===== config.mk =====
export PLATFORM = asap7
export DESIGN_NAME = mealy_seq_detector
export DESIGN_NICKNAME = d
export VERILOG_FILES = /design/src/rtl/mealy_pkg.sv /design/src/rtl/mealy_next_state.sv /design/src/rtl/mealy_seq_detector.sv
export SDC_FILE = /design/constraint.sdc
export NUM_CORES = 1
export LEC_CHECK = 0
export BUFFER_PORTS_ARGS = -buffer_cell BUFx3_ASAP7_75t_R
export CAP_MARGIN = 30
export CORE_MARGIN = 1
export CORE_UTILIZATION = 49
export CORNER = BC
export DETAILED_ROUTE_END_ITERATION = 6
export GPL_TIMING_DRIVEN = 0
export PLACE_DENSITY = 0.79
export SYNTH_ARGS = -nofsm -noshare
export SYNTH_HDL_FRONTEND = slang
export SYNTH_SLANG_ARGS = --single-unit

===== constraint.sdc =====
# times in ps, capacitances in fF
create_clock -name clk -period 190 [get_ports clk]
set_input_delay 19 -clock clk [delete_from_list [all_inputs] [get_ports clk]]
set_output_delay 19 -clock clk [all_outputs]
set_load 1 [all_outputs]

===== src/rtl/mealy_pkg.sv =====
// Shared constants, action encoding and prefix/border match helpers for the
// parametrised Mealy sequence detector (used by RTL; available to benches).
package mealy_pkg;

  localparam int MAX_LEN   = 16;
  localparam int LEN_DEF   = 4;
  localparam int CNT_W_DEF = 8;
  localparam logic [MAX_LEN-1:0] PAT_RST_DEF = 16'h000B;

  typedef enum logic [1:0] {
    ACT_IDLE  = 2'd0,
    ACT_SHIFT = 2'd1,
    ACT_LOAD  = 2'd2
  } act_e;

  // Pattern bits are stored MSB-first: pattern position p lives at pat[len-1-p].
  function automatic logic pat_bit(input logic [MAX_LEN-1:0] pat, input int idx);
    logic [MAX_LEN-1:0] sh;
    sh = pat >> idx;
    return sh[0];
  endfunction

  // Bit p of the candidate string: first k pattern bits followed by x.
  function automatic logic cand_bit(input logic [MAX_LEN-1:0] pat, input int len,
                                    input int k, input logic x, input int p);
    logic b;
    if (p < k) b = pat_bit(pat, len - 1 - p);
    else       b = x;
    return b;
  endfunction

  // Largest j <= k+1 such that the last j candidate bits equal the first j pattern bits.
  function automatic int pfx_match(input logic [MAX_LEN-1:0] pat, input int len,
                                   input int k, input logic x);
    int   best;
    logic ok;
    best = 0;
    for (int j = 1; j <= MAX_LEN; j++) begin
      if (j <= k + 1 && j <= len) begin
        ok = 1'b1;
        for (int m = 0; m < MAX_LEN; m++) begin
          if (m < j) begin
            if (cand_bit(pat, len, k, x, k + 1 - j + m) != pat_bit(pat, len - 1 - m))
              ok = 1'b0;
          end
        end
        if (ok) best = j;
      end
    end
    return best;
  endfunction

  // Longest proper border: largest b < len where the first b bits equal the last b bits.
  function automatic int border_len(input logic [MAX_LEN-1:0] pat, input int len);
    int   best;
    logic ok;
    best = 0;
    for (int b = 1; b < MAX_LEN; b++) begin
      if (b < len) begin
        ok = 1'b1;
        for (int m = 0; m < MAX_LEN; m++) begin
          if (m < b) begin
            if (pat_bit(pat, len - 1 - m) != pat_bit(pat, b - 1 - m))
              ok = 1'b0;
          end
        end
        if (ok) best = b;
      end
    end
    return best;
  endfunction

endpackage


===== src/rtl/mealy_next_state.sv =====
// Combinational next-prefix-length and match flag for the sequence detector.
module mealy_next_state
  import mealy_pkg::*;
#(
  parameter int LEN = LEN_DEF,
  parameter int SW  = $clog2(LEN)
) (
  input  logic [SW-1:0]  k,
  input  logic           x_in,
  input  logic [LEN-1:0] pat,
  input  logic           overlap_en,
  output logic [SW-1:0]  next_k,
  output logic           match
);

  logic [MAX_LEN-1:0] pat_ext;
  int                 j;

  assign pat_ext = MAX_LEN'(pat);

  always_comb begin
    j      = pfx_match(pat_ext, LEN, int'(k), x_in);
    match  = (j == LEN);
    next_k = SW'(j);
    // A full match restarts from the pattern's border (overlap) or from scratch.
    if (match) begin
      if (overlap_en) next_k = SW'(border_len(pat_ext, LEN));
      else            next_k = '0;
    end
  end

endmodule


===== src/rtl/mealy_seq_detector.sv =====
// Parametrised Mealy serial sequence detector with runtime-loadable pattern.
// Optional saturating match counter enabled by defining MEALY_MATCH_CNT_EN.
module mealy_seq_detector
  import mealy_pkg::*;
#(
  parameter int             LEN     = LEN_DEF,
  parameter logic [LEN-1:0] PAT_RST = PAT_RST_DEF[LEN-1:0],
  parameter int             CNT_W   = CNT_W_DEF,
  localparam int            SW      = $clog2(LEN)
) (
  input  logic             clk,
  input  logic             rstN,
  input  logic             xIn,
  input  logic             xValid,
  input  logic             patLoad,
  input  logic [LEN-1:0]   patIn,
  input  logic             overlapEn,
  output logic             z,
  output logic [SW-1:0]    state,
  output logic [SW-1:0]    nextState,
  output logic [CNT_W-1:0] matchCnt
);

  logic [SW-1:0]  state_q, state_d;
  logic [LEN-1:0] pat_q, pat_d;
  logic [SW-1:0]  ns_k;
  logic           ns_match;
  logic           z_d;
  act_e           act;

  mealy_next_state #(.LEN(LEN), .SW(SW)) u_next_state (
    .k          (state_q),
    .x_in       (xIn),
    .pat        (pat_q),
    .overlap_en (overlapEn),
    .next_k     (ns_k),
    .match      (ns_match)
  );

  // Load has priority over a qualified bit; the loaded pattern applies from the next bit.
  always_comb begin
    act     = ACT_IDLE;
    state_d = state_q;
    pat_d   = pat_q;
    z_d     = 1'b0;
    if (patLoad)     act = ACT_LOAD;
    else if (xValid) act = ACT_SHIFT;
    case (act)
      ACT_LOAD: begin
        pat_d   = patIn;
        state_d = '0;
      end
      ACT_SHIFT: begin
        state_d = ns_k;
        z_d     = ns_match;
      end
      default: ;
    endcase
  end

  always_ff @(posedge clk or negedge rstN) begin
    if (!rstN) begin
      state_q <= '0;
      pat_q   <= PAT_RST;
    end else begin
      state_q <= state_d;
      pat_q   <= pat_d;
    end
  end

  assign z         = z_d;
  assign state     = state_q;
  assign nextState = state_d;

`ifdef MEALY_MATCH_CNT_EN
  logic [CNT_W-1:0] cnt_q, cnt_d;

  // Saturates at all-ones instead of wrapping.
  always_comb begin
    cnt_d = cnt_q;
    if (z_d && (cnt_q != {CNT_W{1'b1}})) cnt_d = cnt_q + CNT_W'(1);
  end

  always_ff @(posedge clk or negedge rstN) begin
    if (!rstN) cnt_q <= '0;
    else       cnt_q <= cnt_d;
  end

  assign matchCnt = cnt_q;
`else
  assign matchCnt = '0;
`endif

endmodule


===== asap7_excerpts/config.mk =====
# Some lines of asap7/config.mk
# A value set with ?= is a default, which the design's own settings replace.
export DONT_USE_CELLS          = *x1p*_ASAP7* *xp*_ASAP7*
export DONT_USE_CELLS          += SDF* ICG*
export IO_PLACER_H             ?= M4
export IO_PLACER_V             ?= M5
export PLACE_DENSITY ?= 0.60
export MIN_ROUTING_LAYER       ?= M2
export MIN_CLK_ROUTING_LAYER   ?= M4
export MAX_ROUTING_LAYER       ?= M7

===== asap7_excerpts/tech.lef =====
# Some lines of asap7/lef/asap7_tech_1x_201209.lef
LAYER M2
  TYPE ROUTING ;
  DIRECTION HORIZONTAL ;
  WIDTH 0.018 ;
  PITCH 0.045 0.036 ;
END M2
LAYER M3
  TYPE ROUTING ;
  DIRECTION VERTICAL ;
  PITCH 0.036 ;
  WIDTH 0.018 ;
END M3
LAYER M4
  TYPE ROUTING ;
  DIRECTION HORIZONTAL ;
  PITCH 0.048 ;
  WIDTH 0.024 ;
END M4
LAYER M5
  TYPE ROUTING ;
  DIRECTION VERTICAL ;
  PITCH 0.048 ;
  WIDTH 0.024 ;
END M5
LAYER M6
  TYPE ROUTING ;
  DIRECTION HORIZONTAL ;
  PITCH 0.064 ;
  WIDTH 0.032 ;
END M6
LAYER M7
  TYPE ROUTING ;
  DIRECTION VERTICAL ;
  PITCH 0.064 ;
  WIDTH 0.032 ;
  TYPE ROUTING ;
  DIRECTION VERTICAL ;
END M7
# Some lines of asap7/lef/asap7sc7p5t_28_R_1x_220121a.lef
SITE asap7sc7p5t
  CLASS CORE ;
  SIZE 0.054 BY 0.270 ;
END asap7sc7p5t

===== asap7_excerpts/setRC.tcl =====
# Some lines of asap7/setRC.tcl
# Resistance in kohm and capacitance in fF, per um of wire. Final timing uses extracted values instead.
set_layer_rc -layer M2 -resistance 4.62311E-02 -capacitance 1.84542E-01
set_layer_rc -layer M3 -resistance 3.63251E-02 -capacitance 1.53955E-01
set_layer_rc -layer M4 -resistance 2.03083E-02 -capacitance 1.89434E-01
set_layer_rc -layer M5 -resistance 1.93005E-02 -capacitance 1.71593E-01
set_layer_rc -layer M6 -resistance 1.18619E-02 -capacitance 1.76146E-01
set_layer_rc -layer M7 -resistance 1.25311E-02 -capacitance 1.47030E-01
set_wire_rc -signal -resistance 3.23151E-02 -capacitance 1.73323E-01
set_wire_rc -clock -resistance 5.13971E-02 -capacitance 1.44549E-01

===== asap7_excerpts/cells.lib =====
/* Parts of the Liberty data used for synthesis and timing (excerpt, values as in the source).
   Cells: for some kinds of gate, the type with the most total area after synthesis of the first
   run. It also covers part of the worst setup path after layout of the first run. Delay tables are
   given for some arcs of that path. Of an arc's conditions, only those that set its delay on the
   path are kept. Units and nominal conditions, the same in each file, are given once. Everything
   else is left out. */
/* asap7/lib/NLDM/asap7sc7p5t_AO_RVT_FF_nldm_211120.lib.gz */
library (asap7sc7p5t_AO_RVT_FF_nldm_211120) {
  delay_model : table_lookup;
  capacitive_load_unit (1,ff);
  leakage_power_unit : "1pW";
  time_unit : "1ps";
  voltage_unit : "1V";
  nom_temperature : 0;
  nom_voltage : 0.77;
  operating_conditions (PVT_0P77V_0C) {
    process : 1;
    temperature : 0;
    voltage : 0.77;
  }
  cell (AO21x1_ASAP7_75t_R) {
    area : 0.08748;
    leakage_power () {
      value : 82.0151;
    }
    pin (Y) {
      direction : output;
      function : "(A1 * A2) + (B)";
      max_capacitance : 46.08;
    }
    pin (A1) {
      direction : input;
      capacitance : 0.620008;
    }
    pin (A2) {
      direction : input;
      capacitance : 0.634173;
    }
    pin (B) {
      direction : input;
      capacitance : 0.634463;
    }
  }
}
/* asap7/lib/NLDM/asap7sc7p5t_INVBUF_RVT_FF_nldm_220122.lib.gz */
library (asap7sc7p5t_INVBUF_RVT_FF_nldm_211120) {
  cell (BUFx2_ASAP7_75t_R) {
    area : 0.0729;
    leakage_power () {
      value : 86.9786;
    }
    pin (Y) {
      direction : output;
      function : "A";
      max_capacitance : 92.16;
    }
    pin (A) {
      direction : input;
      capacitance : 0.577042;
    }
  }
}
/* asap7/lib/NLDM/asap7sc7p5t_OA_RVT_FF_nldm_211120.lib.gz */
library (asap7sc7p5t_OA_RVT_FF_nldm_211120) {
  lu_table_template (delay_template_7x7_x1) {
    variable_1 : input_net_transition;
    variable_2 : total_output_net_capacitance;
  }
  cell (OA211x2_ASAP7_75t_R) {
    area : 0.11664;
    pin (Y) {
      direction : output;
      function : "(A1 * B * C) + (A2 * B * C)";
      max_capacitance : 92.16;
      timing () {
        related_pin : "B";
        timing_sense : positive_unate;
        timing_type : combinational;
        when : "(A1 * A2 * C)";
        cell_fall (delay_template_7x7_x1) {
          index_1 ("5, 10, 20, 40, 80, 160, 320");
          index_2 ("1.44, 2.88, 5.76, 11.52, 23.04, 46.08, 92.16");
          values ( \
            "25.5709, 28.4498, 33.0229, 40.6906, 54.6497, 81.6411, 135.344", \
            "27.1545, 30.0301, 34.6137, 42.2793, 56.2518, 83.2508, 136.919", \
            "30.2822, 33.1619, 37.7473, 45.4664, 59.4371, 86.4662, 140.152", \
            "37.2423, 40.0897, 44.6696, 52.339, 66.1468, 93.1346, 146.809", \
            "48.6831, 51.7503, 56.5542, 64.3494, 78.3568, 105.297, 158.872", \
            "65.2794, 68.6959, 73.9071, 82.1731, 96.3258, 123.216, 176.919", \
            "90.0987, 93.9446, 99.7867, 108.586, 123.282, 150.49, 204.032" \
          );
        }
      }
    }
    pin (A1) {
      direction : input;
      capacitance : 0.541166;
    }
    pin (A2) {
      direction : input;
      capacitance : 0.570419;
    }
    pin (B) {
      direction : input;
      capacitance : 0.437017;
    }
    pin (C) {
      direction : input;
      capacitance : 0.447261;
    }
  }
}
/* asap7/lib/NLDM/asap7sc7p5t_SIMPLE_RVT_FF_nldm_211120.lib.gz */
library (asap7sc7p5t_SIMPLE_RVT_FF_nldm_250407) {
  cell (XNOR2x2_ASAP7_75t_R) {
    area : 0.16038;
    cell_leakage_power : 154.365;
    leakage_power () {
      value : 154.365;
    }
    pin (Y) {
      direction : output;
      function : "(A * B) + (!A * !B)";
      max_capacitance : 92.16;
    }
    pin (A) {
      direction : input;
      capacitance : 1.08224;
    }
    pin (B) {
      direction : input;
      capacitance : 1.01434;
    }
  }
}
/* asap7/lib/NLDM/asap7sc7p5t_SEQ_RVT_FF_nldm_220123.lib */
library (asap7sc7p5t_SEQ_RVT_FF_nldm_220123) {
  lu_table_template (delay_template_7x7) {
    variable_1 : input_net_transition;
    variable_2 : total_output_net_capacitance;
  }
  cell (DFFASRHQNx1_ASAP7_75t_R) {
    area : 0.37908;
    leakage_power () {
      value : 190.671;
    }
    pin (QN) {
      direction : output;
      function : "IQN";
      max_capacitance : 46.08;
      timing () {
        related_pin : "CLK";
        timing_sense : non_unate;
        timing_type : rising_edge;
        cell_fall (delay_template_7x7) {
          index_1 ("5, 10, 20, 40, 80, 160, 320");
          index_2 ("0.72, 1.44, 2.88, 5.76, 11.52, 23.04, 46.08");
          values ( \
            "36.5224, 40.4407, 46.7566, 56.3899, 71.9257, 99.6584, 153.253", \
            "38.0546, 41.9779, 48.2945, 57.9249, 73.4601, 101.169, 154.744", \
            "40.8568, 44.7739, 51.0991, 60.73, 76.2625, 103.966, 157.508", \
            "45.0069, 48.9207, 55.2367, 64.8754, 80.4174, 108.155, 161.747", \
            "50.5199, 54.4289, 60.7485, 70.3828, 85.9414, 113.695, 167.257", \
            "57.7569, 61.6462, 67.9493, 77.5765, 93.1119, 120.851, 174.49", \
            "66.8251, 70.6945, 76.9778, 86.5942, 102.135, 129.85, 183.41" \
          );
        }
      }
    }
    pin (CLK) {
      direction : input;
      capacitance : 0.503152;
    }
    pin (D) {
      direction : input;
      capacitance : 0.623429;
    }
    pin (RESETN) {
      direction : input;
      capacitance : 0.802909;
    }
    pin (SETN) {
      direction : input;
      capacitance : 1.16446;
    }
    ff (IQN,IQNN) {
      clear : "!SETN";
      clocked_on : "CLK";
      next_state : "!D";
      preset : "!RESETN";
    }
  }
}

# After elaboration in Yosys (flattened, before gate mapping)
# Index checks and enable logic that the tools add are counted.
# word_totals
elab_cells	129
output_inout_bits	13
register_bits	6
# op_classes
mux	63
eq_ne	19
shifts	10
n_lt_le_gt_ge	14
add_sub_neg	21
# op_table
op	count
less-than comparator 32 x 3 -> 1 bit	10
right shift 4 x 32 -> 1 bit	10
subtractor 3 x 32 -> 32 bit (first input constant)	10
two-way mux 32 bit	6
adder 32 x 2 -> 32 bit (second input constant)	3
adder 32 x 3 -> 32 bit (second input constant)	3
<= comparator 3 x 32 -> 1 bit (first input constant)	2
subtractor 32 x 3 -> 32 bit (second input constant)	2
two-way mux 1 bit	51
equality test 32 x 4 -> 1 bit (second input constant)	1
<= comparator 2 x 32 -> 1 bit (first input constant)	1
<= comparator 4 x 32 -> 1 bit (first input constant)	1
subtractor 32 x 2 -> 32 bit (second input constant)	1
subtractor 32 x 4 -> 32 bit (second input constant)	1
inequality test 1 bit	16
two-way mux 2 bit	5
case mux 2 bit (2 select lines)	1
adder 2 x 1 -> 3 bit (second input constant)	1
equality test 2 x 1 -> 1 bit (second input constant)	1
equality test 2 bit (second input constant)	1

# Logic depth before layout (Yosys ltp)
# Gate-level depths: netlist of the first run.
# depth
ltp_word	25
ltp_mapped	6
ltp_nobuf	5

# By module
# Synthesis of the first run repeated with hierarchy kept, for this count alone.
# hier_totals
hier_cells	72
hier_area_um2	8.631
# modules_own_cells
mod	n_inst	cells_each	area_each_um2
mealy_seq_detector	1	38	4.680
mealy_next_state	1	34	3.951

# Worst setup path before layout of the first run
# Ideal clock, no wire load.
# synth_timing
path_type	register to output
startpoint	register state_q[0], in the netlist state[0]
endpoint	output port nextState[1]
arrival_time_ps	171.9
required_time_ps	171.0
path_slack_ps	-0.9
stages_incl_launch_ff	7
n_path_buf	1
cell_sequence	DFFASRHQNx1 > BUFx6f > OR3x1 > OA211x2 > OA211x2 > OR3x1 > AO32x1
# synth_via
elab_chain_len	20
word_cells_on_any_way	100
classes_between	21 x add/sub; 14 x order compare; 11 x eq/ne; 10 x shift; 44 x mux
# synth_lines
item	line_no	text
start, declared	mealy_seq_detector.sv:24	logic [SW-1:0] state_q, state_d;
start signal, assigned	mealy_seq_detector.sv:66	state_q <= state_d;
branches (longest 16 deep; another with subtractor 32 x 3 -> 32 bit)	n/a	
two-way mux 32 bit (*)	mealy_pkg.sv:39	if (j <= k + 1 && j <= len) begin
equality test 32 x 4 -> 1 bit	mealy_next_state.sv:23	match = (j == LEN);
two-way mux 2 bit (*)	mealy_next_state.sv:26	if (match) begin
case mux 2 bit (2 select lines) (*)	mealy_seq_detector.sv:48	case (act)
end, declared	mealy_seq_detector.sv:20	output logic [SW-1:0] nextState,
# Mark *: on every way between the ends. The select of a mux whose other input is x is not followed.

# Worst setup path after layout of the first run
# Ends and elaborated chain as after synthesis.

# The excerpt's cells in the synthesized netlist of the first run
# synth_cells_by_type
lib_cell	count	area_um2
DFFASRHQNx1	6	2.274
BUFx2	11	0.802
XNOR2x2	4	0.642
AO21x1	7	0.612
OA211x2	4	0.467
other types (18)	37	3.368
total	69	8.165

# Slew, load and delay along the final worst setup path of the first run
# Loads are pin plus wire capacitance. Wire resistance can move a delay away from a plain table lookup.
# layout_launch
path_type	register to output
launch_clock_arrival_ps	25.6
# layout_arcs
lib_cell	arc	edges	wire_delay_in_ps	input_slew_ps	load_fF	arc_delay_ps	out_arrival_ps
DFFASRHQNx1	CLK -> QN	rise -> fall	0.0	8.5	2.58	46.4	72.0
OR3x1	A -> Y	fall -> fall	0.2	25.7	1.32	25.5	97.7
OA211x2	B -> Y	fall -> fall	0.1	11.9	0.63	26.1	123.9
OA211x2	A2 -> Y	fall -> fall	0.0	9.1	0.99	22.4	146.4
OR3x1	C -> Y	fall -> fall	0.1	9.9	0.70	20.5	167.0
AO32x1	A2 -> Y	fall -> fall	0.1	8.4	1.83	24.5	191.6
BUFx3	A -> Y	fall -> fall	0.2	14.2	1.36	15.0	206.7
# layout_capture
arrival_time_ps	206.9
required_time_ps	171.0
path_slack_ps	-35.9

==> results by stage, run 1 <==
Clocking:
- The clock slew at the register clock pins of the worst setup and hold paths is 9 ps.
- Clock tree synthesis inserted a total of 3 buffers.
- TritonCTS built the clock tree.
- In this run the clock root is driven by a BUFx2_ASAP7_75t_R.
- The maximum buffer depth of the clock tree is 2.
- The clock drives 6 sinks.
- CTS built an H-tree with a depth of 1.
- The clock latency at the later pin of the worst-skew pair is between 20 and 30 ps.

Final layout:
- The area growth from synthesis to layout is 46.60%.
- The number of nets in the finished design is between 100 and 150.
- The share of post-route cells with drive strength above 1 is 54.55%.
- The repair_antennas step left the layout with diodes totalling 0.
- The layout filler cell count is 97.
- After routing the design area is between 10 and 15 um^2.

STA:
- The total count of hold-check failures in the final report is 0.
- The peak clock frequency supported by timing is ~4400 MHz.
- The final worst slack is -35.86 ps.
- The measured slew at the worst slew-check pin is between 40 and 50 ps.
- Setup violations remaining at the end of the flow were counted as 2.
- On the final layout, the worst clock skew is 1.030 ps.
- The clock period minus final worst setup slack is 225.9 ps.
- Hold is met by ~4.5 ps.
- The worst max-slew margin expressed relative to the limit is 86.81%.
- Setup repair after global routing could not meet its margin everywhere.
- Summed over all failing endpoints, the final setup total negative slack is -65.35 ps.
- The count of final max-slew check failures is 0.
- In the finished design, the share of the clock period the worst path needs comes to 118.9%.

Power:
- Net switching is about a third of the power.
- The static leakage is roughly 7.6 nW.
- Internal power comes to slightly above 0.0001 W.
- The combinational cell fraction of total power is 47.8%.
- The total power after layout is 0.0001519 W.
- In this run the power density over the cells is 12690 nW/um^2.
- In this run, the clock network consumes 23.9% of the power.
- For this design the total switching power over the nets is 0.00004824 W.
- The share of total power dissipated in sequential elements is 28.2%.
- VDD sags by at most 0.004403 V.

Logic synthesis:
- After synthesis the cells add up to roughly 8.2 um^2.
- The fraction of the yosys area taken by sequential cells is between 20% and 30%.
- The synthesized netlist devotes 23.57% of its cell area to simple gates.
- The distinct cell type count after synthesis is 23.
- The post-synthesis area per instance is 0.1183 um^2.
- The complex-gate fraction of the synthesized area is between 20% and 30%.
- Summing the areas of all fa, ha and maj instances in the mapped netlist gives 0% of the synthesized area.
- The post-synthesis cell count is 69.
- Synthesis inferred 6 register bits.
- For this run, the number of Yosys warnings is 1.
- The main combinational cell family by area after synthesis is simple AND/OR/NAND/NOR gates.
- The share of the synthesized netlist area taken by xor and xnor gates is 9.821%.

Run status:
- The final reports fail on setup timing.
- The run finished, with violations left.

Global routing:
- Entering global routing, the biggest net connects 10 pins.
- The wire length of the first global-routing pass is 275 um.
- Global routing finished with a remaining overflow of 0.
- Global routing consumed, over all layers together, under 10% of the routing resources.
- The number of global-route vias before repair is 712.

Setup path:
- The count of buffer and inverter cells on the critical path is 1.
- STA classifies the critical path startpoint as a register.
- At the worst endpoint, the required time is 171 ps.
- The critical path in this run is classified as reg -> out.
- The type of destination of the critical path is a primary output.
- The top cell family by delay on the critical path is compound AO/OA/AOI/OAI gates.
- The critical path arrival is 207 ps.
- The largest incremental delay on the critical path is 46 ps.
- The slowest stage of the critical path belongs to the cell DFFASRHQNx1_ASAP7_75t_R.
- The maximum fanout along the worst path is 2.
- The signal on the critical path passes through OR3x1, OA211x2, OA211x2, OR3x1, AO32x1, BUFx3.

Die:
- For this design the top-level I/O count stands at 23.
- The effective utilization at floorplan is 53.33%.
- After floorplanning, the core was sized to cover 15.31 um^2.
- The height of the chip is 6.082 um.
- After floorplanning, the core was divided into 14 placement rows.
- Measured along the x axis, the die boundary spans ~6.1 um.
- The overall die area is roughly 37 um^2.

Routing:
- The M4 wire length is 25 um.
- The routed design uses 87 um of M3 wire.
- The overall via count from detail_route is 687.
- The DRC marker count from the first detailed-route iteration is 3.
- In the routed design, unresolved DRC markers number 0.
- The first detailed-routing pass ran for 3 iterations.
- Once detail routing completed, the nets flagged for antenna violations numbered 0.
- The detail-routed net length per standard cell is 1.239 um.
- The detailed-route vias per instance is 4.978.
- The detailed router put a total of 53 um of wire on M2.
- The total wire length is 171 um.

Placement:
- The congestion estimate from routability-driven global placement came to 0.4899.
- Detailed placement finished with a half-perimeter wire length of 126.7 um.
- The count of buffers added on input and output ports is 13.
- The post-placement cell area is 10.64 um^2.
- OpenSTA, run right after detailed placement, puts the worst setup slack at -21.92 ps.

Worst hold path:
- The path class of the tightest hold or removal check is in -> reg.

Flow run:
- The total of max-cap violations is 0.
-- power by group through the flow --
stage | combinational [W] | clock, W | sequential (W)
floorplan | 0.0000496 | 0 | 0.0000434
global placement | 0.0000620 | 0 | 0.0000440
detailed placement | 0.0000624 | 0 | 0.0000440
CTS | 0.0000692 | 0.0000364 | 0.0000424
global route | 0.0000757 | 0.0000380 | 0.0000432
finish | 0.0000727 | 0.0000364 | 0.0000429
-- synth_stat cells, drive strengths merged --
| cell | number | area share (%) |
|---|---|---|
| XNOR2 | 4 | 7.9 |
| TIEHI | 1 | 0.54 |
| INV | 6 | 3.2 |
| TIELO | 1 | 0.54 |
| BUF | 13 | 13 |
| OA21 | 1 | 1.3 |
| AND3 | 2 | 2.1 |
| OR3 | 3 | 3.2 |
| NOR3 | 1 | 2.0 |
| NOR2 | 5 | 5.4 |
| AO22 | 1 | 1.6 |
| AO32 | 2 | 2.9 |
| AND2 | 6 | 6.4 |
| AOI221 | 1 | 2.5 |
| NAND2 | 2 | 2.1 |
| OR4 | 1 | 1.3 |
| AO21 | 7 | 7.5 |
| OA211 | 4 | 5.7 |
| OR2 | 1 | 1.1 |
| DFFASRHQN | 6 | 28 |
| XOR2 | 1 | 2.0 |
-- worst paths after layout --
path                       startpoint           end  slack (ps)  cells after the start
min in group asynchronous        rstN      pat_q[0]          12                      3
max reg2reg                  state[0]      state[1]           6                      6
max                          state[0]  nextState[1]         -36                      6
min                          patIn[0]      pat_q[0]           4                      2
min reg2reg                  pat_q[0]      pat_q[0]          67                      2
max in group asynchronous        rstN      state[0]         151                      4
-- through the flow --
stage	cells	utilization, %
global placement	122	69.52
global route	138	78.19
detailed placement	122	69.52
CTS	133	75.81
finish	138	78.19
floorplan	81	-
-- layout by cell type, fill, tap and decap left out --
master and n:
AO32x1_ASAP7_75t_R 2, BUFx2_ASAP7_75t_R 15, NAND2x1_ASAP7_75t_R 2, AND3x1_ASAP7_75t_R 2, AOI221x1_ASAP7_75t_R 1, BUFx3_ASAP7_75t_R 26
OA211x2_ASAP7_75t_R 4, AO22x1_ASAP7_75t_R 1, AND2x2_ASAP7_75t_R 6, OA21x2_ASAP7_75t_R 1, TIELOx1_ASAP7_75t_R 8, XOR2x2_ASAP7_75t_R 1
OR3x1_ASAP7_75t_R 3, DFFASRHQNx1_ASAP7_75t_R 6, INVx2_ASAP7_75t_R 1, INVx1_ASAP7_75t_R 5, XNOR2x2_ASAP7_75t_R 4, NOR3x1_ASAP7_75t_R 1
OR2x2_ASAP7_75t_R 1, BUFx6f_ASAP7_75t_R 1, TIEHIx1_ASAP7_75t_R 6, OR4x1_ASAP7_75t_R 1, AO21x1_ASAP7_75t_R 7, NOR2x1_ASAP7_75t_R 5
-- kinds of logic (layout without fill, tap and decap cells) --
family / count (synthesis) / count (layout)
other: 2 / 14
buffers and inverters: 19 / 48
xor gates and xnor gates: 5 / 5
AOI/OAI and AO/OA: 16 / 16
DFF: 6 / 6
and+or+nand+nor: 21 / 21
-- flip-flops by register name, summed over array words and instances (netlist names) --
| register | cells |
|---|---|
| pat_q | 4 |
| state | 2 |
-- final cells by class --
| class | count | area (um^2) | area share, % |
|---|---|---|---|
| clock buffer | 3 | 0.2187 | 1.827 |
| tap | 28 | 0.8165 | 6.821 |
| sequential | 6 | 2.274 | 19.00 |
| inverter | 6 | 0.2770 | 2.314 |
| buffer | 11 | 0.8311 | 6.943 |
| tie | 14 | 0.6124 | 5.116 |
| multi-input combinational | 42 | 4.476 | 37.39 |
| timing repair buffer | 28 | 2.464 | 20.58 |
-- repair_timing --
item | 4_1_cts | 5_1_grt
gates resized for setup | 1 | 3
gates cloned | 0 | 0
setup endpoints to repair | 2 | 3
pin swaps | 2 | 2
endpoints found under the hold margin | 6 | 0
hold buffers | 3 | 0
setup buffers | 5 | 8
-- routing by layer --
metal	track usage, %	vias up	share of wire, %
M1	-	289	-
M2	10.92	345	31
M3	12.15	44	51
M4	3.306	9	15
M5	2.306	0	3.5
M6	0	0	0
M7	0	-	0
Note: power is estimated with default switching activity, not from simulation.
==> run 2: changes to the inputs <==
--- a/config.mk
+++ b/config.mk
@@ -8,11 +8,13 @@
 export BUFFER_PORTS_ARGS = -buffer_cell BUFx3_ASAP7_75t_R
 export CAP_MARGIN = 30
 export CORE_MARGIN = 1
-export CORE_UTILIZATION = 49
+export CORE_UTILIZATION = 50
 export CORNER = BC
 export DETAILED_ROUTE_END_ITERATION = 6
 export GPL_TIMING_DRIVEN = 0
-export PLACE_DENSITY = 0.79
+export PLACE_DENSITY_LB_ADDON = 0.1
 export SYNTH_ARGS = -nofsm -noshare
 export SYNTH_HDL_FRONTEND = slang
+export SYNTH_HIERARCHICAL = 1
+export SYNTH_MINIMUM_KEEP_SIZE = 0
 export SYNTH_SLANG_ARGS = --single-unit
==> run 2 against run 1 <==
Against the previous run:
- the run still ends with setup timing unresolved
- clock power is 3% higher
- power is 13% higher
- combinational power is 27% higher
- critical path type unchanged
- largest power group unchanged
==> results by stage, run 2 <==
Run status:
- The run finished, with violations left.
- The final reports fail on setup timing.

Clocking:
- The H-tree depth was 1 (unchanged).
- The total clock buffers created by CTS came to 3 (unchanged).
- The clock sink count was 6 (unchanged).
- The clock tree from TritonCTS is done.
- In this run the clock root is driven by a BUFx2_ASAP7_75t_R.
- The clock slew at the register clock pins of the worst setup and hold paths came to 9 ps (about the same).
- The maximum buffer depth of the clock tree is 2 (unchanged).
- The clock latency at the later pin of the worst-skew pair came to 26 ps (about the same).

Placement:
- The number of I/O port buffers came to 14 (+1).
- The minimum setup slack after placement came to -35.13 ps (-13.21 ps).
- The post-placement cell area was 11.27 um^2 (+5.9%).
- The half-perimeter wire length of the detailed placement result came to 124 um (-2.1%).
- The routability-driven placement congestion ratio is 0.4907 (+0.16%).

Global routing:
- The largest net degree at the start of global routing came to 8 (-2).
- The final global-route overflow total came to 0 (unchanged).
- The global-route usage over all layers is 5.905% (+0.044 points).
- The wire length of the first global-routing pass is 267 um (-2.9%).
- The number of global-route vias before repair is 654 (-8.1%).

STA:
- The number of failing setup endpoints in the final timing report is 4 (+2).
- The clock tree skew after final layout is 0.6237 ps (-0.4061 ps).
- The measured slew at the worst slew-check pin is 26.45 ps (-15.75 ps).
- The worst hold margin is 11.04 ps (+6.584 ps).
- The total count of hold-check failures in the final report is 0 (unchanged).
- The worst max-slew margin expressed relative to the limit is 91.74% (+4.9 points).
- The peak clock frequency supported by timing is 4113 MHz (-7.1%).
- Setup repair after global routing could not meet its margin everywhere.
- The final worst slack was -53.11 ps (-17.25 ps).
- The clock period minus final worst setup slack came to 243.1 ps (+17.25 ps).
- The count of final max-slew check failures is 0 (unchanged).
- The final worst-path cycle share is 128.0% (+9.1 points).

Setup path:
- The critical path arrival is 224 ps (+17 ps).
- The required time reported for the critical path endpoint is 171 ps (about the same).
- The maximum fanout along the worst path is 4 (+2).
- The worst register-to-register path begins at state[1].
- The most critical setup path has its startpoint at state[1].
- The register-to-register setup slack is -18 ps (-24 ps).
- The launching element type of the critical path is a register.
- STA classifies the critical path endpoint as a primary output.
- The critical path class is reg -> out.
- The worst reg2reg path depth is 9 (+3).
- The timing endpoint of the critical path is nextState[1].
- The end of the worst register-to-register path is state[0].

Final layout:
- The flip-flop count of the largest register, all copies and words added is 4 (unchanged).
- The utilization after layout is 79.47% (+1.3 points).
- The final cell area excluding filler cells is 13.21 um^2 (+10%).
- Relative to the synthesized area, the layout overhead comes to 53.05%.
- The share of post-route cells with drive strength above 1 is 67.23% (+13 points).
- The library cell used most frequently in the layout, excluding fill and tap cells, is BUFx3_ASAP7_75t_R.
- The number of nets in the finished design is 131 (+7.4%).
- The number of diodes added for antenna fixing is 0 (unchanged).
- The register ranked first by flip-flop count is pat_q.
- The library cells used most frequently in the layout, excluding fill and tap cells, are BUFx3_ASAP7_75t_R, BUFx2_ASAP7_75t_R, AND2x2_ASAP7_75t_R, TIELOx1_ASAP7_75t_R, INVx2_ASAP7_75t_R.

Logic synthesis:
- In the synthesized netlist, the cells that appear most often are AND2x2_ASAP7_75t_R, BUFx2_ASAP7_75t_R, INVx1_ASAP7_75t_R, DFFASRHQNx1_ASAP7_75t_R, XOR2x2_ASAP7_75t_R.
- The number of warning messages in the yosys log is 33 (+32).
- The post-synthesis cell count is 72 (+4.3%).
- DFFASRHQNx1_ASAP7_75t_R takes more of the synthesized area than any other cell.
- The distinct cell type count after synthesis is 25 (+8.7%).
- The fraction of the yosys area taken by sequential cells is 26.35% (-1.5 points).
- The area share of the leading cell type in the synthesized netlist is 26.35% (-1.5 points).
- After synthesis, the cell types taking the most area are DFFASRHQNx1_ASAP7_75t_R, XOR2x2_ASAP7_75t_R, AND2x2_ASAP7_75t_R.
- The most used flip-flop cell after synthesis is DFFASRHQNx1_ASAP7_75t_R.
- The cell area after synthesis was 8.631 um^2 (+5.7%).
- The post-synthesis area per instance is 0.1199 um^2 (+1.3%).
- The post-synthesis register bit count is 6 (unchanged).
- The async set-reset flop share out of synthesis is 100.0% (unchanged).

Power:
- The total power density per cell area is 12980 nW/um^2 (+2.3%).
- The total power after layout is 0.0001715 W (+13%).
- The static leakage was 8.528 nW (+13%).
- The largest vdd supply drop came to 0.004583 V (+4.1%).

Die:
- The die width is 6.154 um (+1.2%).
- The placement row count is 15 (+1).
- The effective utilization at floorplan was 51.93% (-1.4 points).
- The core outline area is 16.62 um^2 (+8.6%).
- The number of placed I/O pins was 23 (unchanged).
- The overall die area is 37.87 um^2 (+2.4%).
- The height of the chip is 6.154 um (+1.2%).

Flow run:
- The total of max-cap violations is 0 (unchanged).

Routing:
- The detailed-route vias per instance came to 4.940 (-0.78%).
- The number of remaining DRC errors is 0 (unchanged).
- The detail-routed net length per standard cell was 1.215 um (-2.0%).
- The overall via count from detail_route is 736 (+7.1%).
- The M4 wire length is 22 um (-12%).
- The detailed-routed wire length on M3 is 88 um (+1.1%).
- The DRC marker count from the first detailed-route iteration came to 11 (+8).
- The total wire length is 181 um (+5.8%).
- The M2 wire length is 60 um (+13%).
- The count of antenna-violating nets left after detailed routing is 0 (unchanged).
- The first-pass detailed-route iteration total is 2 (-1).

Worst hold path:
- The path class of the tightest hold or removal check is in -> async.
[run 2: cell types whose count changed in the layout (fill, tap and decap cells not counted), moves of 2 or more]
cell / change
AO32x1_ASAP7_75t_R: -2
OA21x2_ASAP7_75t_R: +2
AO21x1_ASAP7_75t_R: -6
BUFx3_ASAP7_75t_R: +5
AO21x2_ASAP7_75t_R: +5
INVx2_ASAP7_75t_R: +6
AND2x2_ASAP7_75t_R: +2
XOR2x2_ASAP7_75t_R: +4
INVx1_ASAP7_75t_R: -3
OA211x2_ASAP7_75t_R: -4
NOR2x1_ASAP7_75t_R: -2
[run 2: cell type report]
| cell class | instances | area, um^2 |
|---|---|---|
| Sequential cell | 6 | 2.274 |
| Buffer | 9 | 0.6707 |
| Multi-Input combinational cell | 44 | 5.074 |
| Fill cell | 91 | 3.412 |
| Clock buffer | 3 | 0.2187 |
| Tie cell | 14 | 0.6124 |
| Inverter | 9 | 0.4957 |
| Tap cell | 30 | 0.8748 |
| Timing Repair Buffer | 34 | 2.989 |
[run 2: worst min-delay path by stage]
| stage | slack (ps) | to | from |
|---|---|---|---|
| 2_1_floorplan | -7 | pat_q[0] | rstN |
| 3_3_place_gp | 18 | state[0] | rstN |
| 3_5_place_dp | 18 | pat_q[0] | rstN |
| 4_1_cts | 10 | pat_q[0] | rstN |
| 5_1_grt | 10 | pat_q[0] | rstN |
| 6_report | 11 | pat_q[0] | rstN |
[run 2: timing repair]
item,4_1_cts,5_1_grt
setup buffers,9,8
pin swaps,5,4
hold buffers,3,0
endpoints found under the setup margin,5,4
resized for setup,4,4
endpoints found under the hold margin,6,0
[run 2: stage by stage]
step	cells	setup TNS (ps)
after detailed placement	128	-95.21
after global routing	149	-153.9
after floorplan	84	-38.55
final	149	-134.8
after global placement	128	-90.62
after CTS	142	-132.6
[run 2: kinds of logic (layout without fill, tap and decap cells)]
kind of cell              count (synthesis)  in the layout  synth area share [%]
AOI/OAI and AO/OA                        12             12                 16.39
other                                     2             14                 1.014
xor gates and xnor gates                  9              9                 16.89
buffers and inverters                    20             55                 15.20
DFF                                       6              6                 26.35
and+or+nand+nor                          23             23                 24.16
[run 2: layer usage]
metal	part of all wire, %	global-route usage [%]
M2	33	10.55
M4	12	2.955
M5	5.5	3.519
M3	49	12.04
M6	0	0
M7	0	0
[run 2: where the power goes]
group	total, W	switching [W]	internal [W]
Sequential	0.0000419	0.00000222	0.0000397
Combinational	0.0000920	0.0000361	0.0000559
Clock	0.0000376	0.0000167	0.0000209
[run 2: worst max-delay path: stages, from the launching register on]
cell	delay [ps]
DFFASRHQNx1_ASAP7_75t_R	45
INVx2_ASAP7_75t_R	12
AND2x2_ASAP7_75t_R	17
AO21x2_ASAP7_75t_R	21
XOR2x2_ASAP7_75t_R	25
AOI21x1_ASAP7_75t_R	9
OR3x1_ASAP7_75t_R	21
AND2x2_ASAP7_75t_R	15
OA21x2_ASAP7_75t_R	18
BUFx3_ASAP7_75t_R	13
==> run 3: changes to the inputs <==
--- a/config.mk
+++ b/config.mk
@@ -18,3 +18,4 @@
 export SYNTH_HIERARCHICAL = 1
 export SYNTH_MINIMUM_KEEP_SIZE = 0
 export SYNTH_SLANG_ARGS = --single-unit
+export TNS_END_PERCENT = 30
==> constraint.sdc (replaced) <==
# times in ps, capacitances in fF
create_clock -name clk -period 190 [get_ports clk]
set_input_delay 9.5 -clock clk [delete_from_list [all_inputs] [get_ports clk]]
set_output_delay 9.5 -clock clk [all_outputs]
set_load 1 [all_outputs]
==> run 3 against run 2 <==
Against the previous run:
- the flow still finishes with violations (setup timing)
- flip-flop and latch count stayed put
- sequential power is essentially flat
- first-iteration DRC count increased to 2.6 times the previous value
- critical path type unchanged
==> results by stage, run 3 (same netlist as run 2, synthesis figures left out) <==
Clocking:
- The clock tree from TritonCTS is done.
- The total clock buffers created by CTS is 3 (unchanged).
- The master cell of the clock root buffer is BUFx2_ASAP7_75t_R.
- The clock latency at the later pin of the worst-skew pair came to 26 ps (about the same).
- The clock sink count is 6 (unchanged).
- The maximum buffer depth of the clock tree is 2 (unchanged).
- The H-tree depth is 1 (unchanged).
- The clock slew at the register clock pins of the worst setup and hold paths is 9 ps (about the same).

Placement:
- The half-perimeter wire length of the detailed placement result is 130.2 um (+5.0%).
- The routability-driven placement congestion ratio is 0.4969 (+1.3%).
- The number of I/O port buffers is 14 (unchanged).
- The post-placement cell area is 11.26 um^2 (-0.13%).
- The minimum setup slack after placement is -27.36 ps (+7.777 ps).

STA:
- The peak clock frequency supported by timing is 4271 MHz (+3.8%).
- The number of failing setup endpoints in the final timing report is 3 (-1).
- The clock period minus final worst setup slack was 234.2 ps (-8.952 ps).
- The clock tree skew after final layout came to 0.8206 ps (+0.1969 ps).
- The final worst-path cycle share came to 123.2% (-4.7 points).
- Setup repair after global routing could not meet its margin everywhere.
- The final worst slack is -44.16 ps (+8.952 ps).
- The worst max-slew margin expressed relative to the limit is 91.28% (-0.46 points).
- The count of final max-slew check failures is 0 (unchanged).
- The measured slew at the worst slew-check pin came to 27.90 ps (+1.456 ps).
- The total count of hold-check failures in the final report is 0 (unchanged).

Routing:
- The detailed-route vias per instance came to 5.055 (+2.3%).
- The first-pass detailed-route iteration total is 2 (unchanged).
- The detail-routed net length per standard cell is 1.179 um (-2.9%).
- The total wire length is 171 um (-5.5%).
- The M2 wire length was 56 um (-6.7%).
- The DRC marker count from the first detailed-route iteration was 29 (+18).
- The M4 wire length is 16 um (-27%).
- The number of remaining DRC errors was 0 (unchanged).
- The detailed-routed wire length on M3 is 87 um (-1.1%).
- The count of antenna-violating nets left after detailed routing is 0 (unchanged).
- The overall via count from detail_route was 733 (-0.41%).

Flow run:
- The total of max-cap violations is 0 (unchanged).

Final layout:
- The layout-stage area growth over the synthesis result is 47.13%.
- The number of nets in the finished design is 127 (-3.1%).
- The number of diodes added for antenna fixing is 0 (unchanged).
- The flip-flop count of the largest register, all copies and words added is 4 (unchanged).
- The library cells used most frequently in the layout, excluding fill and tap cells, are BUFx3_ASAP7_75t_R, BUFx2_ASAP7_75t_R, AND2x2_ASAP7_75t_R, TIELOx1_ASAP7_75t_R.
- The register ranked first by flip-flop count is pat_q.
- The final cell area excluding filler cells came to 12.70 um^2 (-3.9%).
- Leaving out fill and tap cells, the most frequent cell in the layout is BUFx3_ASAP7_75t_R.
- The utilization after layout is 76.40% (-3.1 points).
- The share of post-route cells with drive strength above 1 came to 65.22% (-2.0 points).

Die:
- The die width is 6.154 um (unchanged).
- The core outline area is 16.62 um^2 (unchanged).
- The overall die area is 37.87 um^2 (unchanged).
- The number of placed I/O pins is 23 (unchanged).
- The effective utilization at floorplan was 51.93% (unchanged).
- The placement row count was 15 (unchanged).
- The height of the chip was 6.154 um (unchanged).

Setup path:
- The largest incremental delay on the critical path is 45 ps (about the same).
- The maximum fanout along the worst path is 5 (+1).
- Counting stages on the worst path, the most repeated cell is AND2x2_ASAP7_75t_R.
- The required time reported for the critical path endpoint came to 181 ps (+9 ps).
- The startpoint of the lowest-slack register-to-register path is pat_q[3].
- The top cell family by delay on the critical path is simple AND/OR/NAND/NOR gates.
- The worst setup path is launched from a register.
- The worst setup path is of the reg -> out kind.
- The worst setup path is captured at a primary output.
- The count of buffer and inverter cells on the critical path is 2 (unchanged).
- The register-to-register setup slack was -19 ps (about the same).
- The worst reg2reg path depth is 9 (unchanged).
- The critical path arrival is 225 ps (about the same).
- The largest individual stage delay along the critical path comes from the cell DFFASRHQNx1_ASAP7_75t_R.
- The signal on the critical path passes through INVx2, AND2x2, AO21x2, XOR2x2, AOI21x1, OR3x1, AND2x2, OA21x2, BUFx3.
- In this run the critical register-to-register path is captured at state[0].

Global routing:
- The global-route usage over all layers is 5.842% (-0.063 points).
- The number of global-route vias before repair came to 628 (-4.0%).
- The largest net degree at the start of global routing is 8 (unchanged).
- The wire length of the first global-routing pass is 265 um (-0.75%).
- The final global-route overflow total is 0 (unchanged).

Power:
- The total power density per cell area is 13180 nW/um^2 (+1.5%).
- The static leakage was 8.053 nW (-5.6%).
- The largest vdd supply drop is 0.003481 V (-24%).

Run status:
- The flow ran to the end, but the final reports show violations.
- The final reports fail on setup timing.

Worst hold path:
- The path class of the tightest hold or removal check is in -> async.
run 3: how the worst max path moves through the flow:
| stage | endpoint | slack (ps) | startpoint | depth (start not counted) |
|---|---|---|---|---|
| finish | nextState[1] | -44 | state[1] | 9 |
| global route | nextState[1] | -51 | state[1] | 9 |
| CTS | nextState[0] | -47 | pat_q[2] | 10 |
| detailed placement | nextState[0] | -27 | pat_q[2] | 10 |
| global placement | nextState[0] | -24 | pat_q[3] | 9 |
| floorplan | state[0] | -11 | state[0] | 9 |
run 3: power breakdown:
part / switching, W / internal, W / leakage (nW)
Sequential: 0.00000217 / 0.0000396 / 0.670
Clock: 0.0000164 / 0.0000209 / 0.130
Combinational: 0.0000349 / 0.0000534 / 7.25
Total: 0.0000534 / 0.000114 / 8.05
run 3: metrics by stage:
step | setup TNS, ps | hold slack, ps | power, W | cells
floorplan | -22.90 | -16.29 | 0.0001003 | 84
global placement | -75.46 | 8.006 | 0.0001150 | 128
detailed placement | -84.55 | 8.471 | 0.0001160 | 128
CTS | -120.4 | 1.761 | 0.0001637 | 142
global route | -127.4 | 2.268 | 0.0001727 | 145
finish | -104.7 | 2.598 | 0.0001674 | 145
run 3: worst min-delay path, cell delays in order:
cell	delay [ps]
BUFx2_ASAP7_75t_R	11
BUFx3_ASAP7_75t_R	11
BUFx2_ASAP7_75t_R	19
run 3: cell type report:
cell class	count	area (um^2)
Buffer	8	0.5832
Clock buffer	3	0.2187
Fill cell	87	3.922
Inverter	9	0.4811
Multi-Input combinational cell	44	4.972
Sequential cell	6	2.274
Tap cell	30	0.8748
Tie cell	14	0.6124
Timing Repair Buffer	31	2.683
run 3: routing by layer:
layer | track usage [%] | vias up | share of wire (%)
M1 | - | 292 | -
M2 | 11.94 | 381 | 33
M3 | 11.51 | 46 | 51
M4 | 2.128 | 14 | 9.4
M5 | 3.155 | 0 | 6.4
M6 | 0 | 0 | 0
M7 | 0 | - | 0
run 3: timing repair:
| action | 4_1_cts | 5_1_grt |
|---|---|---|
| pin swaps | 4 | 4 |
| cloned | 0 | 0 |
| gates resized for setup | 4 | 2 |
| hold buffers | 2 | 0 |
| hold endpoints to repair | 6 | 0 |
| setup buffers | 9 | 6 |
| endpoints found under the setup margin | 4 | 4 |
